--- config.mk ---
export PLATFORM = ihp-sg13g2
export DESIGN_NAME = unsigned_product_accumulator_flat
export DESIGN_NICKNAME = d
export VERILOG_FILES = /design/src/rtl/unsigned_product_accumulator_if.sv /design/src/rtl/unsigned_product_accumulator.sv /design/src/flat_wrapper.sv
export SDC_FILE = /design/constraint.sdc
export NUM_CORES = 1
export LEC_CHECK = 0
export ABC_AREA = 0
export CAP_MARGIN = 0
export CORE_MARGIN = 20
export CORE_UTILIZATION = 25
export CTS_CLUSTER_DIAMETER = 120
export DETAILED_ROUTE_END_ITERATION = 10
export DONT_BUFFER_PORTS = 1
export SYNTH_ARGS = -nofsm -noshare
export SYNTH_HDL_FRONTEND = slang
export SYNTH_SLANG_ARGS = --single-unit
export TNS_END_PERCENT = 20
--- constraint.sdc ---
create_clock -name clk -period 5.35 [get_ports clk]
set_clock_uncertainty 0.2 [all_clocks]
set_input_delay 0.2675 -clock clk [delete_from_list [all_inputs] [get_ports clk]]
set_output_delay 0.2675 -clock clk [all_outputs]
set_load 0.005 [all_outputs]
--- src/rtl/unsigned_product_accumulator_if.sv ---
// ---------------------------------------------------------------------------
// unsigned_product_accumulator_if
//
// Bundles the input (product) handshake and the output (result) handshake of
// unsigned_product_accumulator.
//
// Handshake rule, used on both sides: a transfer happens on a rising clk edge
// where valid and ready are both 1. The source holds its payload stable while
// valid=1 and ready=0. The block's in_ready may depend combinationally on
// out_ready, but never on in_valid.
//
// Signals
//   z         16      unsigned 8x8 product offered to the block
//   in_valid  1       z is valid this cycle
//   in_last   1       z is the final product of its group
//   in_ready  1       block accepts z this cycle
//   acc       ACC_W   accumulated group sum
//   count     8       number of products in the group
//   sat       1       group sum saturated
//   out_valid 1       acc/count/sat hold a completed result
//   out_ready 1       downstream accepts the result
//
// Modports
//   master  the traffic source/sink around the block (drives z, in_valid,
//           in_last, out_ready)
//   slave   the accumulator itself
// ---------------------------------------------------------------------------
interface unsigned_product_accumulator_if #(
    parameter int ACC_W = 24
);
    logic [15:0]      z;
    logic             in_valid;
    logic             in_last;
    logic             in_ready;
    logic [ACC_W-1:0] acc;
    logic [7:0]       count;
    logic             sat;
    logic             out_valid;
    logic             out_ready;

    modport master (
        output z, in_valid, in_last, out_ready,
        input  in_ready, acc, count, sat, out_valid
    );

    modport slave (
        input  z, in_valid, in_last, out_ready,
        output in_ready, acc, count, sat, out_valid
    );
endinterface

--- src/rtl/unsigned_product_accumulator.sv ---
// ---------------------------------------------------------------------------
// unsigned_product_accumulator
//
// Sums groups of unsigned 16-bit products into a saturating ACC_W-bit
// accumulator. A group ends when a product arrives with in_last=1 or when
// LEN products have been summed. The completed sum, product count and
// saturation flag are then held until the downstream side consumes them.
// A new group may begin on the same edge that consumes the previous result,
// so back-to-back groups need no idle cycle.
//
// Parameters
//   LEN    products per group, 1..255
//   ACC_W  accumulator width, 17..32
//
// Ports
//   clk          rising-edge clock
//   rst_n        asynchronous active-low reset
//   bus          unsigned_product_accumulator_if.slave (both handshakes)
//   dbg_state_o  current FSM state (IDLE=0, ACC=1, HOLD=2)
//
// States
//   IDLE  no group open; accepts the first product of a group
//   ACC   group open; adds each accepted product
//   HOLD  result pending; in_ready follows out_ready
// ---------------------------------------------------------------------------
module unsigned_product_accumulator #(
    parameter int LEN   = 8,
    parameter int ACC_W = 24
) (
    input  logic                           clk,
    input  logic                           rst_n,
    unsigned_product_accumulator_if.slave  bus,
    output logic [1:0]                     dbg_state_o
);

    typedef enum logic [1:0] {
        S_IDLE = 2'd0,
        S_ACC  = 2'd1,
        S_HOLD = 2'd2
    } state_t;

    localparam logic [ACC_W-1:0] ACC_MAX = {ACC_W{1'b1}};
    localparam logic [7:0]       LEN_C   = 8'(LEN);

    state_t           state_q, state_d;
    logic [ACC_W-1:0] acc_q, acc_d;
    logic [7:0]       count_q, count_d;
    logic             sat_q, sat_d;
    logic             out_valid_q, out_valid_d;

    logic             in_ready_w;
    logic             accept_w;
    logic             consume_w;
    logic             start_w;
    logic [ACC_W:0]   sum_w;
    logic [ACC_W-1:0] z_ext_w;
    logic [7:0]       count_inc_w;

    // In HOLD the slot frees exactly when the pending result leaves, so the
    // input side may only advance on an edge that also consumes the output.
    assign in_ready_w  = (state_q != S_HOLD) | bus.out_ready;
    assign accept_w    = bus.in_valid & in_ready_w;
    assign consume_w   = out_valid_q & bus.out_ready;

    // Any accept outside ACC opens a fresh group (IDLE, or HOLD with a
    // simultaneous consume).
    assign start_w     = accept_w & (state_q != S_ACC);

    assign z_ext_w     = {{(ACC_W-16){1'b0}}, bus.z};
    // One extra bit catches the carry that marks overflow.
    assign sum_w       = {1'b0, acc_q} + {1'b0, z_ext_w};
    assign count_inc_w = count_q + 8'd1;

    always_comb begin
        state_d     = state_q;
        acc_d       = acc_q;
        count_d     = count_q;
        sat_d       = sat_q;
        out_valid_d = out_valid_q;

        case (state_q)
            S_IDLE: begin
                // Only the group start below applies here.
            end

            S_ACC: begin
                if (accept_w) begin
                    acc_d   = sum_w[ACC_W] ? ACC_MAX : sum_w[ACC_W-1:0];
                    sat_d   = sat_q | sum_w[ACC_W];
                    count_d = count_inc_w;
                    if (bus.in_last || (count_inc_w == LEN_C)) begin
                        state_d     = S_HOLD;
                        out_valid_d = 1'b1;
                    end
                end
            end

            S_HOLD: begin
                // Result registers are left untouched so they stay stable
                // under backpressure and remain visible after a consume.
                if (consume_w) begin
                    state_d     = S_IDLE;
                    out_valid_d = 1'b0;
                end
            end

            default: begin
                state_d     = S_IDLE;
                out_valid_d = 1'b0;
            end
        endcase

        // Group start overrides the HOLD->IDLE move when both happen.
        if (start_w) begin
            acc_d   = z_ext_w;
            count_d = 8'd1;
            sat_d   = 1'b0;
            if (bus.in_last || (LEN == 1)) begin
                state_d     = S_HOLD;
                out_valid_d = 1'b1;
            end else begin
                state_d     = S_ACC;
                out_valid_d = 1'b0;
            end
        end
    end

    always_ff @(posedge clk or negedge rst_n) begin
        if (!rst_n) begin
            state_q     <= S_IDLE;
            acc_q       <= '0;
            count_q     <= '0;
            sat_q       <= 1'b0;
            out_valid_q <= 1'b0;
        end else begin
            state_q     <= state_d;
            acc_q       <= acc_d;
            count_q     <= count_d;
            sat_q       <= sat_d;
            out_valid_q <= out_valid_d;
        end
    end

    assign bus.in_ready  = in_ready_w;
    assign bus.acc       = acc_q;
    assign bus.count     = count_q;
    assign bus.sat       = sat_q;
    assign bus.out_valid = out_valid_q;
    assign dbg_state_o   = state_q;

endmodule

--- src/flat_wrapper.sv ---
// flat-port wrapper written by rule: the top's interface ports become plain ports
module unsigned_product_accumulator_flat 
#(
    parameter int LEN   = 8,
    parameter int ACC_W = 24
)
  (clk, rst_n, dbg_state_o, bus_z, bus_in_valid, bus_in_last, bus_out_ready, bus_in_ready, bus_acc, bus_count, bus_sat, bus_out_valid);
  unsigned_product_accumulator_if #(.ACC_W(ACC_W)) bus_i ();
  input  logic clk;
  input  logic rst_n;
  output logic [1:0] dbg_state_o;
  input wire logic [$bits(bus_i.z)-1:0] bus_z;
  input wire logic [$bits(bus_i.in_valid)-1:0] bus_in_valid;
  input wire logic [$bits(bus_i.in_last)-1:0] bus_in_last;
  input wire logic [$bits(bus_i.out_ready)-1:0] bus_out_ready;
  output wire logic [$bits(bus_i.in_ready)-1:0] bus_in_ready;
  output wire logic [$bits(bus_i.acc)-1:0] bus_acc;
  output wire logic [$bits(bus_i.count)-1:0] bus_count;
  output wire logic [$bits(bus_i.sat)-1:0] bus_sat;
  output wire logic [$bits(bus_i.out_valid)-1:0] bus_out_valid;
  assign bus_i.z = bus_z;
  assign bus_i.in_valid = bus_in_valid;
  assign bus_i.in_last = bus_in_last;
  assign bus_i.out_ready = bus_out_ready;
  assign bus_in_ready = bus_i.in_ready;
  assign bus_acc = bus_i.acc;
  assign bus_count = bus_i.count;
  assign bus_sat = bus_i.sat;
  assign bus_out_valid = bus_i.out_valid;
  unsigned_product_accumulator #(.LEN(LEN), .ACC_W(ACC_W)) u_core (.clk(clk), .rst_n(rst_n), .bus(bus_i), .dbg_state_o(dbg_state_o));
endmodule
==> reports/metrics.yaml, run 1 <==
metal2Wirelength_um: 6380
cts_buffers: 9
root_buffer: "buf_8"
finalSetupTns_ps: 0
cts_tree: "done"
io_buffers: 0
clk_pin_slew_ps: 30
nets: 415
crit_family: "simple AND/OR/NAND/NOR gates"
design_area_mm2: 0.00528
post-route-period-util: 0.404
power_mw: 1.22
core_mm2: 0.0193
finalHoldViolations: 0
first_global_vias: 2576
grt_first_pass_wirelength_um: 18100
clock_latency_ps: 170
hp-class: "primary input to async pin"
routed_wl_um: 11900
ys_ff_latch: 35
crit_chain: "a22oi_1 -> nor4_2 -> nand3b_1 -> nand4_1 -> a22oi_1 -> or3_1 -> a22oi_1 -> nand3b_1 -> buf_1 -> a21o_1 -> a221oi_1"
vias: 2755
grt.overflow.total: 0
dr.first_iter.drc_count: 149
dp_hpwl_um: 9270
muxShareOfSynthArea: 0.0685
pre_cts_slack_ps: 3210
fin_crit_ps: 2160
fmax_mhz: 462
final_core_util: 0.274
die_w_um: 182
worst_slack_ps: 3190
syn2layout_area_growth_pct: 4.97
taps: 0
cp_slowest_cell: "dfrbpq_1"
drt_pre_antenna_iters: 4
hold_ws_ps: 0.492
place_congestion: 0.499
cts_buffer_depth: 2
ctsResizeCount: 0
ant_nets: 0
synth_compound_area_frac: 0.217
cp_data_required_time_ps: 5180
path_common_cell: "a22oi_1"
yosysTopAreaCell: "dfrbpq_1"
htree_levels: 3
critPathArrivalTime_ps: 2000
yosysUniqueCellTypes: 32
syn_nets: 395
postSynthCellCount: 374
critPathBufInv: 1
p_leak_nw: 887
pin_count: 58
netlist_area_mm2: 0.00503
synth_comb_area_leader: "simple AND/OR/NAND/NOR gates"
synth_flop_cell: "dfrbpq_1"
setup_viol: 0
seq_area_frac_synth: 0.341
metal3_length_um: 5270
cts_hold_buf: 2
cp-start-kind: "flip-flop"
cellPowerDensity_mw_per_mm2: 231
initial_core_util: 0.261
drt-wirelength-per-cell_um: 30.0
ys_top_cells_by_area: "dfrbpq_1, o21ai_1, a21oi_1, mux2_1, nand2_1"
clock_sinks: 35
drt_drc_violations_left: 0
peakVddDrop_mv: 1.29
fp.dieH_um: 182
cp_max_fo: 8
antenna_found_initial: 0
dpl-instance-area_mm2: 0.00500
dp_cells: 380
avgSynthCellArea_um2: 13.5
yosysMostFrequentCell: "o21ai_1"
grt_max_degree: 36
worst_slew_pin_slew_ps: 442
drv_fanout: 0
synth_top_area_share: 0.341
cts_setup_buffers: 0
synth_commonest_cells: "o21ai_1, nand2_1, a21oi_1, dfrbpq_1, nor2_1"
rsz0062_at_grt: "false"
wl_metal4_um: 270
grt_usage: 0.0483
fin_cells: 397
dieArea_mm2: 0.0331
drive_gt1_frac: 0.0378
slew_headroom: 0.824
cap_violations: 0
final_max_slew_viol_count: 0
yosys_warnings: 1
status: "completed"
diodes: 0
synth-simple-area-share: 0.308
end_kind: "flip-flop"
slowest_delay_ps: 260
worstSetupPathType: "flip-flop to flip-flop"
post_drt_via_cell_ratio: 6.94
synthXorXnorAreaFrac: 0.00577
fp-row-count: 36
-- kinds of logic after synthesis --
group	Yosys count
xor+xnor	2
compound gates	112
buf+inv	35
simple gates	171
mux	19
flops	35
-- routing by layer --
metal   global-route usage  part of all wire
Metal3              0.0768              0.44
Metal2               0.121              0.54
Metal5                   0           0.00017
Metal4                   0             0.023
-- sequential cells by signal (all words and copies together), names as in the netlist --
register	flops
u_core.dbg_state_o	2
u_core.bus.count	8
u_core.bus.acc	24
u_core.bus.sat	1
-- placed cells by master, fill, tap and decap left out, drive strengths merged --
| master | count |
|---|---|
| a21o | 7 |
| and4 | 3 |
| nor4 | 3 |
| a22oi | 5 |
| nand2b | 16 |
| nor2b | 5 |
| nor3 | 11 |
| nand2 | 42 |
| nand3b | 11 |
| buf | 32 |
| a221oi | 8 |
| or2 | 8 |
| nand3 | 16 |
| and2 | 11 |
| a21oi | 38 |
| inv | 23 |
| mux2 | 19 |
| xnor2 | 2 |
| or3 | 2 |
| nand4 | 3 |
| and3 | 8 |
| nor2 | 32 |
| dlygate4sd3 | 3 |
| o21ai | 54 |
| dfrbpq | 35 |
-- final cells by class --
class,instances,area (µm²)
fillers,1358,14000
clock buffers,9,212
multi-input cells,304,3020
inverters,18,98.0
clock inverters,5,27.2
repair buffers,26,216
flip-flops and latches,35,1710
-- report_power, final --
part,internal [mW],switching (mW)
Clock,0.126,0.0802
Combinational,0.220,0.255
Sequential,0.460,0.0792
Total,0.807,0.415
-- worst paths after layout --
path / startpoint / end / slack (ps) / cells past startpoint
min reg2reg: u_core.bus.sat$_DFFE_PN0P_ / u_core.bus.sat$_DFFE_PN0P_ / 110 / 2
max reg2reg: u_core.bus.acc[1]$_DFFE_PN0P_ / u_core.bus.acc[0]$_DFFE_PN0P_ / 3190 / 11
max: u_core.bus.acc[1]$_DFFE_PN0P_ / u_core.bus.acc[0]$_DFFE_PN0P_ / 3190 / 11
min in group clk: bus_z[2] / u_core.bus.acc[2]$_DFFE_PN0P_ / 20 / 2
min: rst_n / u_core.bus.count[4]$_DFFE_PN0P_ / 0.5 / 0
max in group asynchronous: rst_n / u_core.bus.count[7]$_DFFE_PN0P_ / 4560 / 1
(Power assumes the default switching activity.)
==> inputs of run 2 (changes only) <==
--- a/config.mk
+++ b/config.mk
@@ -5,7 +5,7 @@
 export SDC_FILE = /design/constraint.sdc
 export NUM_CORES = 1
 export LEC_CHECK = 0
-export ABC_AREA = 0
+export ABC_AREA = 1
 export CAP_MARGIN = 0
 export CORE_MARGIN = 20
 export CORE_UTILIZATION = 25
==> constraint.sdc (replaced) <==
create_clock -name clk -period 1.9 [get_ports clk]
set_clock_uncertainty 0.2 [all_clocks]
set_input_delay 0.095 -clock clk [delete_from_list [all_inputs] [get_ports clk]]
set_output_delay 0.095 -clock clk [all_outputs]
set_load 0.005 [all_outputs]
==> reports/metrics.yaml, run 2 <==
slew_headroom: 0.881  # was 0.824
worstSetupPathType: "flip-flop to flip-flop"  # unchanged
synth_flop_cell: "dfrbpq_1"  # unchanged
dpl-instance-area_mm2: 0.00473  # was 0.00500 mm²
post_drt_via_cell_ratio: 5.54  # was 6.94
largest_reg_flops: 24  # unchanged
die_w_um: 174  # was 182 µm
final_common_cell: "nand2_1"  # was o21ai_1
final_cell_mix: "nand2_1, buf_1, nand2_2, inv_1, dfrbpq_1"  # was o21ai_1, nand2_1, a21oi_1, dfrbpq_1, nor2_1
status: "finished, violations left"  # was completed
dieArea_mm2: 0.0303  # was 0.0331 mm²
rsz0062_at_grt: "true"  # was false
first_global_vias: 2581  # was 2576
r2r-end: "u_core.bus.acc[3]$_DFFE_PN0P_"  # was u_core.bus.acc[0]$_DFFE_PN0P_
end_kind: "flip-flop"  # unchanged
worstHoldStart: "bus_z[0]"
vias: 2554  # was 2755
hp-class: "primary input to flip-flop"  # was primary input to async pin
initial_core_util: 0.262  # was 0.261
ys_ff_latch: 35  # unchanged
r2r_setup_slack_ps: -340  # was 3190 ps
yosysMostFrequentCell: "nand2_1"  # was o21ai_1
nets: 479  # was 415
diodes: 0  # unchanged
antenna_found_initial: 0  # unchanged
routed_wl_um: 11500  # was 11900 µm
drive_gt1_frac: 0.154  # was 0.0378
htree_levels: 3  # unchanged
yosys_warnings: 1  # unchanged
seq_area_frac_synth: 0.382  # was 0.341
post-route-period-util: 1.18  # was 0.404
ant_nets: 0  # unchanged
synth_commonest_cells: "nand2_1, inv_1, dfrbpq_1, nand2_2, a21oi_1"  # was o21ai_1, nand2_1, a21oi_1, dfrbpq_1, nor2_1
violations: "setup timing"
drv_fanout: 0  # unchanged
grt_first_pass_wirelength_um: 17000  # was 18100 µm
grt_max_degree: 36  # unchanged
critPathArrivalTime_ps: 2160  # was 2000 ps
clk_pin_slew_ps: 50  # was 30 ps
cp_max_fo: 5  # was 8
syn_nets: 375  # was 395
peakVddDrop_mv: 11.0  # was 1.29 mV
cts_buffer_depth: 2  # unchanged
io_buffers: 0  # unchanged
cts_tree: "done"  # unchanged
fp-row-count: 34  # was 36
dr.first_iter.drc_count: 140  # was 149
fmax_mhz: 446  # was 462 MHz
cts_buffers: 9  # unchanged
core_mm2: 0.0171  # was 0.0193 mm²
netlist_area_mm2: 0.00449  # was 0.00503 mm²
grt_usage: 0.0509  # was 0.0483
setup_viol: 25  # was 0
postSynthCellCount: 354  # was 374
root_buffer: "buf_4"  # was buf_8
worst_slack_ps: -340  # was 3190 ps
cp_data_required_time_ps: 1820  # was 5180 ps
whs_path_depth: 6
ys_top_cells_by_area: "dfrbpq_1, nand2_1, nand2_2, a21oi_1, o21ai_1"  # was dfrbpq_1, o21ai_1, a21oi_1, mux2_1, nand2_1
reg2reg_depth: 24  # was 11
cellPowerDensity_mw_per_mm2: 589  # was 231 mW/mm²
worst_slew_pin_slew_ps: 300  # was 442 ps
pin_count: 58  # unchanged
grt.overflow.total: 0  # unchanged
clock_latency_ps: 230  # was 170 ps
fp.dieH_um: 174  # was 182 µm
clock_sinks: 35  # unchanged
syn2layout_area_growth_pct: 24.6  # was 4.97%
synth_top_area_share: 0.382  # was 0.341
place_congestion: 0.529  # was 0.499
whs_endpoint: "u_core.bus.acc[1]$_DFFE_PN0P_"
dp_hpwl_um: 8030  # was 9270 µm
reg2reg_from: "u_core.bus.acc[1]$_DFFE_PN0P_"  # unchanged
final_max_slew_viol_count: 0  # unchanged
cp-start-kind: "flip-flop"  # unchanged
design_area_mm2: 0.00559  # was 0.00528 mm²
yosysUniqueCellTypes: 23  # was 32
drt_pre_antenna_iters: 4  # unchanged
finalHoldViolations: 0  # unchanged
fin_crit_ps: 2240  # was 2160 ps
drt-wirelength-per-cell_um: 24.9  # was 30.0 µm
cap_violations: 0  # unchanged
yosysTopAreaCell: "dfrbpq_1"  # unchanged
drt_drc_violations_left: 0  # unchanged
p_leak_nw: 744  # was 887 nW
final_core_util: 0.326  # was 0.274
avgSynthCellArea_um2: 12.7  # was 13.5 µm²
taps: 0  # unchanged
[run 2: changes by cell type in the layout (fill, tap and decap cells not counted), sizes merged, moves of 11 or more]
cell,previous run,this run
nand2,42,120
buf,32,87
o21ai,54,24
inv,23,45
dlygate4sd3,3,22
mux2,19,0
nand3b,11,0
[run 2: cell type report]
type	instances	area, µm²
Multi-Input combinational cell	272	2520
Clock inverter	5	27.2
Inverter	40	220
Clock buffer	9	131
Sequential cell	35	1720
Timing Repair Buffer	100	978
Fill cell	1184	11600
[run 2: cell families (layout without fill, tap and decap cells)]
logic type      Yosys count  after routing  synth area share
simple gates            198            198             0.376
compound gates           55             55             0.114
flops                    35             35             0.382
buf+inv                  47            154            0.0671
xor+xnor                 19             19            0.0614
[run 2: per-stage QoR]
step	hold slack, ps	instances	worst slack, ps	TNS (ps)	power [mW]
detailed placement	-19.9	387	-233	-4740	2.65
global route	32.7	461	-517	-12270	3.54
CTS	11.2	457	-200	-4180	3.25
global placement	-18.7	387	-118	-2370	2.63
finish	31.6	461	-340	-7770	3.29
floorplan	-23.7	354	-265	-4240	2.29
[run 2: how the worst max path moves through the flow]
| stage | start | end | slack (ps) |
|---|---|---|---|
| floorplan | u_core.bus.acc[0]$_DFFE_PN0P_ | u_core.bus.acc[15]$_DFFE_PN0P_ | -260 |
| global placement | u_core.bus.acc[1]$_DFFE_PN0P_ | u_core.bus.acc[22]$_DFFE_PN0P_ | -120 |
| detailed placement | u_core.bus.acc[1]$_DFFE_PN0P_ | u_core.bus.acc[3]$_DFFE_PN0P_ | -230 |
| CTS | u_core.bus.acc[0]$_DFFE_PN0P_ | u_core.bus.acc[14]$_DFFE_PN0P_ | -200 |
| global route | u_core.bus.acc[1]$_DFFE_PN0P_ | u_core.bus.acc[22]$_DFFE_PN0P_ | -520 |
| finish | u_core.bus.acc[1]$_DFFE_PN0P_ | u_core.bus.acc[3]$_DFFE_PN0P_ | -340 |
[run 2: routing by layer]
layer / vias to the layer above / GRT usage / routed length [µm]
Metal1: 1346 / - / -
Metal4: 0 / 0.00387 / 506
Metal5: - / 0 / 0
Metal3: 78 / 0.0828 / 5040
Metal2: 1130 / 0.122 / 5910
[run 2: timing repair]
action / 4_1_cts / 5_1_grt
setup buffers: 34 / 3
hold buffers: 22 / 0
pin swaps: 3 / 8
setup endpoints to repair: 25 / 27
gates resized for setup: 5 / 12
endpoints found under the hold margin: 59 / 0
[run 2: critical path: stages, from the launching register on]
cell,delay [ps]
dfrbpq_2,210
nor2_2,50
o21ai_1,130
buf_1,110
nand2_2,50
nand2_2,40
nand2_2,50
nand2_2,40
nand2_2,50
nand2_2,40
nand3_1,110
nand2_2,60
nand3_1,110
nand2_2,60
nand3_1,90
nand2_2,50
nand3_1,80
nand2_2,40
nand3_1,120
nor2_2,110
nor2_2,90
buf_8,110
nand2_2,30
nand2b_1,70
nand2_1,40
[run 2: power breakdown]
| group | total [mW] | switching, mW | internal, mW |
|---|---|---|---|
| clock network | 0.373 | 0.191 | 0.181 |
| logic | 1.48 | 0.791 | 0.689 |
| registers | 1.44 | 0.145 | 1.30 |
==> inputs of run 3 (changes only) <==
--- a/config.mk
+++ b/config.mk
@@ -12,6 +12,7 @@
 export CTS_CLUSTER_DIAMETER = 120
 export DETAILED_ROUTE_END_ITERATION = 10
 export DONT_BUFFER_PORTS = 1
+export REMOVE_ABC_BUFFERS = 1
 export SYNTH_ARGS = -nofsm -noshare
 export SYNTH_HDL_FRONTEND = slang
 export SYNTH_SLANG_ARGS = --single-unit
==> reports/metrics.yaml, run 3 (synthesis results as in run 2) <==
status: "finished, violations left"  # unchanged
violations: "setup timing"  # unchanged
cts_buffers: 9  # unchanged
dr.first_iter.drc_count: 186  # was 140
grt_first_pass_wirelength_um: 16900  # was 17000 µm
drt_drc_violations_left: 0  # unchanged
dp_hpwl_um: 7850  # was 8030 µm
clock_latency_ps: 240  # was 230 ps
power_mw: 3.27  # was 3.29 mW
cts_tree: "done"  # unchanged
root_buffer: "buf_4"  # unchanged
post_drt_via_cell_ratio: 5.67  # was 5.54
grt.overflow.total: 0  # unchanged
antenna_found_initial: 0  # unchanged
cp_data_required_time_ps: 1810  # was 1820 ps
htree_levels: 3  # unchanged
drt-wirelength-per-cell_um: 24.7  # was 24.9 µm
end_kind: "flip-flop"  # unchanged
pre_cts_slack_ps: -185  # was -233 ps
hp-class: "primary input to flip-flop"  # unchanged
rsz0062_at_grt: "true"  # unchanged
fin_crit_ps: 2220  # was 2240 ps
vias: 2576  # was 2554
initial_core_util: 0.262  # unchanged
worst_slack_ps: -321  # was -340 ps
grt_usage: 0.0502  # was 0.0509
final_cell_mix: "nand2_1, buf_1, inv_1, nand2_2, dfrbpq_1"  # was nand2_1, buf_1, nand2_2, inv_1, dfrbpq_1
routed_wl_um: 11200  # was 11500 µm
first_global_vias: 2548  # was 2581
metal3_length_um: 4630  # was 5040 µm
io_buffers: 0  # unchanged
cts_buffer_depth: 2  # unchanged
post-route-period-util: 1.17  # was 1.18
hold_ws_ps: 12.7  # was 31.6 ps
metal2Wirelength_um: 6020  # was 5910 µm
dpl-instance-area_mm2: 0.00468  # was 0.00473 mm²
taps: 0  # unchanged
final_max_slew_viol_count: 0  # unchanged
place_congestion: 0.527  # was 0.529
fmax_mhz: 450  # was 446 MHz
clock_sinks: 35  # unchanged
final_core_util: 0.322  # was 0.326
fp.dieH_um: 174  # unchanged
diodes: 0  # unchanged
fp-row-count: 34  # unchanged
drv_fanout: 0  # unchanged
cp-start-kind: "flip-flop"  # unchanged
drt_pre_antenna_iters: 4  # unchanged
largest_reg_flops: 24  # unchanged
clk_pin_slew_ps: 50  # about the same
die_w_um: 174  # unchanged
peakVddDrop_mv: 6.54  # was 11.0 mV
reg2reg_from: "u_core.bus.acc[0]$_DFFE_PN0P_"  # was u_core.bus.acc[1]$_DFFE_PN0P_
dieArea_mm2: 0.0303  # unchanged
critPathArrivalTime_ps: 2130  # was 2160 ps
cellPowerDensity_mw_per_mm2: 592  # was 589 mW/mm²
pin_count: 58  # unchanged
drive_gt1_frac: 0.145  # was 0.154
critPathLaunch: "u_core.bus.acc[0]$_DFFE_PN0P_"  # was u_core.bus.acc[1]$_DFFE_PN0P_
cp_max_fo: 7  # was 5
worst_slew_pin_slew_ps: 266  # was 300 ps
design_area_mm2: 0.00551  # was 0.00559 mm²
core_mm2: 0.0171  # unchanged
syn2layout_area_growth_pct: 22.8  # was 24.6%
wl_metal4_um: 532  # was 506 µm
fill_cells: 1168  # was 1184
final_common_cell: "nand2_1"  # unchanged
setup_viol: 25  # unchanged
finalHoldViolations: 0  # unchanged
ant_nets: 0  # unchanged
slew_headroom: 0.894  # was 0.881
worstHoldStart: "bus_z[1]"  # was bus_z[0]
cap_violations: 0  # unchanged
grt_max_degree: 36  # unchanged
nets: 472  # was 479
p_leak_nw: 749  # was 744 nW
worstSetupPathType: "flip-flop to flip-flop"  # unchanged
## run 3: cell types whose count changed in the layout (fill, tap and decap cells not counted)
cell	previous run	this run
nand2_1	75	80
a21oi_2	0	1
buf_1	73	67
a21oi_1	28	27
nand2_2	45	40
buf_8	3	2
## run 3: through the flow
step | setup TNS (ps) | cells
CTS | -3590 | 447
global placement | -1980 | 382
global route | -11890 | 454
finish | -7170 | 454
floorplan | -5550 | 347
detailed placement | -3670 | 382
## run 3: path summary, 6_finish.rpt
check | slack (ps) | cells after the start | to
setup / recovery | -320 | 24 | u_core.bus.acc[5]$_DFFE_PN0P_
hold / removal | 10 | 6 | u_core.bus.acc[1]$_DFFE_PN0P_
setup reg to reg | -320 | 24 | u_core.bus.acc[5]$_DFFE_PN0P_
hold reg to reg | 110 | 2 | u_core.bus.count[1]$_DFFE_PN0P_
max in group asynchronous | 610 | 4 | u_core.bus.acc[20]$_DFFE_PN0P_
min in group asynchronous | 450 | 3 | u_core.bus.acc[1]$_DFFE_PN0P_
## run 3: routing by layer
layer,vias to the layer above,share of wire,GRT usage
Metal5,-,0.00080,0
Metal4,2,0.048,0.00164
Metal3,98,0.41,0.0751
Metal2,1140,0.54,0.131
Metal1,1336,-,-
## run 3: timing repair
action | CTS | global route
endpoints found under the setup margin | 25 | 27
pin swaps | 2 | 7
hold buffers | 22 | 0
setup buffers | 29 | 5
gates resized for setup | 4 | 11
hold endpoints to repair | 57 | 0
## run 3: layout make-up
class,count,area (µm²),area share
repair buffers,93,911,0.165
flip-flops and latches,35,1720,0.312
clock inverters,5,27.2,0.00494
clock buffers,9,131,0.0237
inverters,40,220,0.0398
multi-input cells,272,2500,0.454
## run 3: where the power goes
group	total, mW	internal (mW)	switching, mW
clock network	0.379	0.182	0.197
logic	1.44	0.657	0.786
registers	1.44	1.30	0.148
## run 3: worst max-delay path: stages (launching register included)
cell and delay, ps:
dfrbpq_2 200, nand2_2 50, o21ai_1 140, nand2_1 90, nand2_2 40, nand2_2 50
nand2_2 40, nand2_2 50, nand2_2 40, nand3_1 100, nand2_2 70, buf_1 70
nand3_1 110, nand2_2 70, nand3_1 90, nand2_2 50, nand3_1 90, nand2_2 50
nand3_1 110, nor2_2 90, nor2_2 70, buf_8 110, nand2_2 30, nand2b_1 60
nand2_1 40
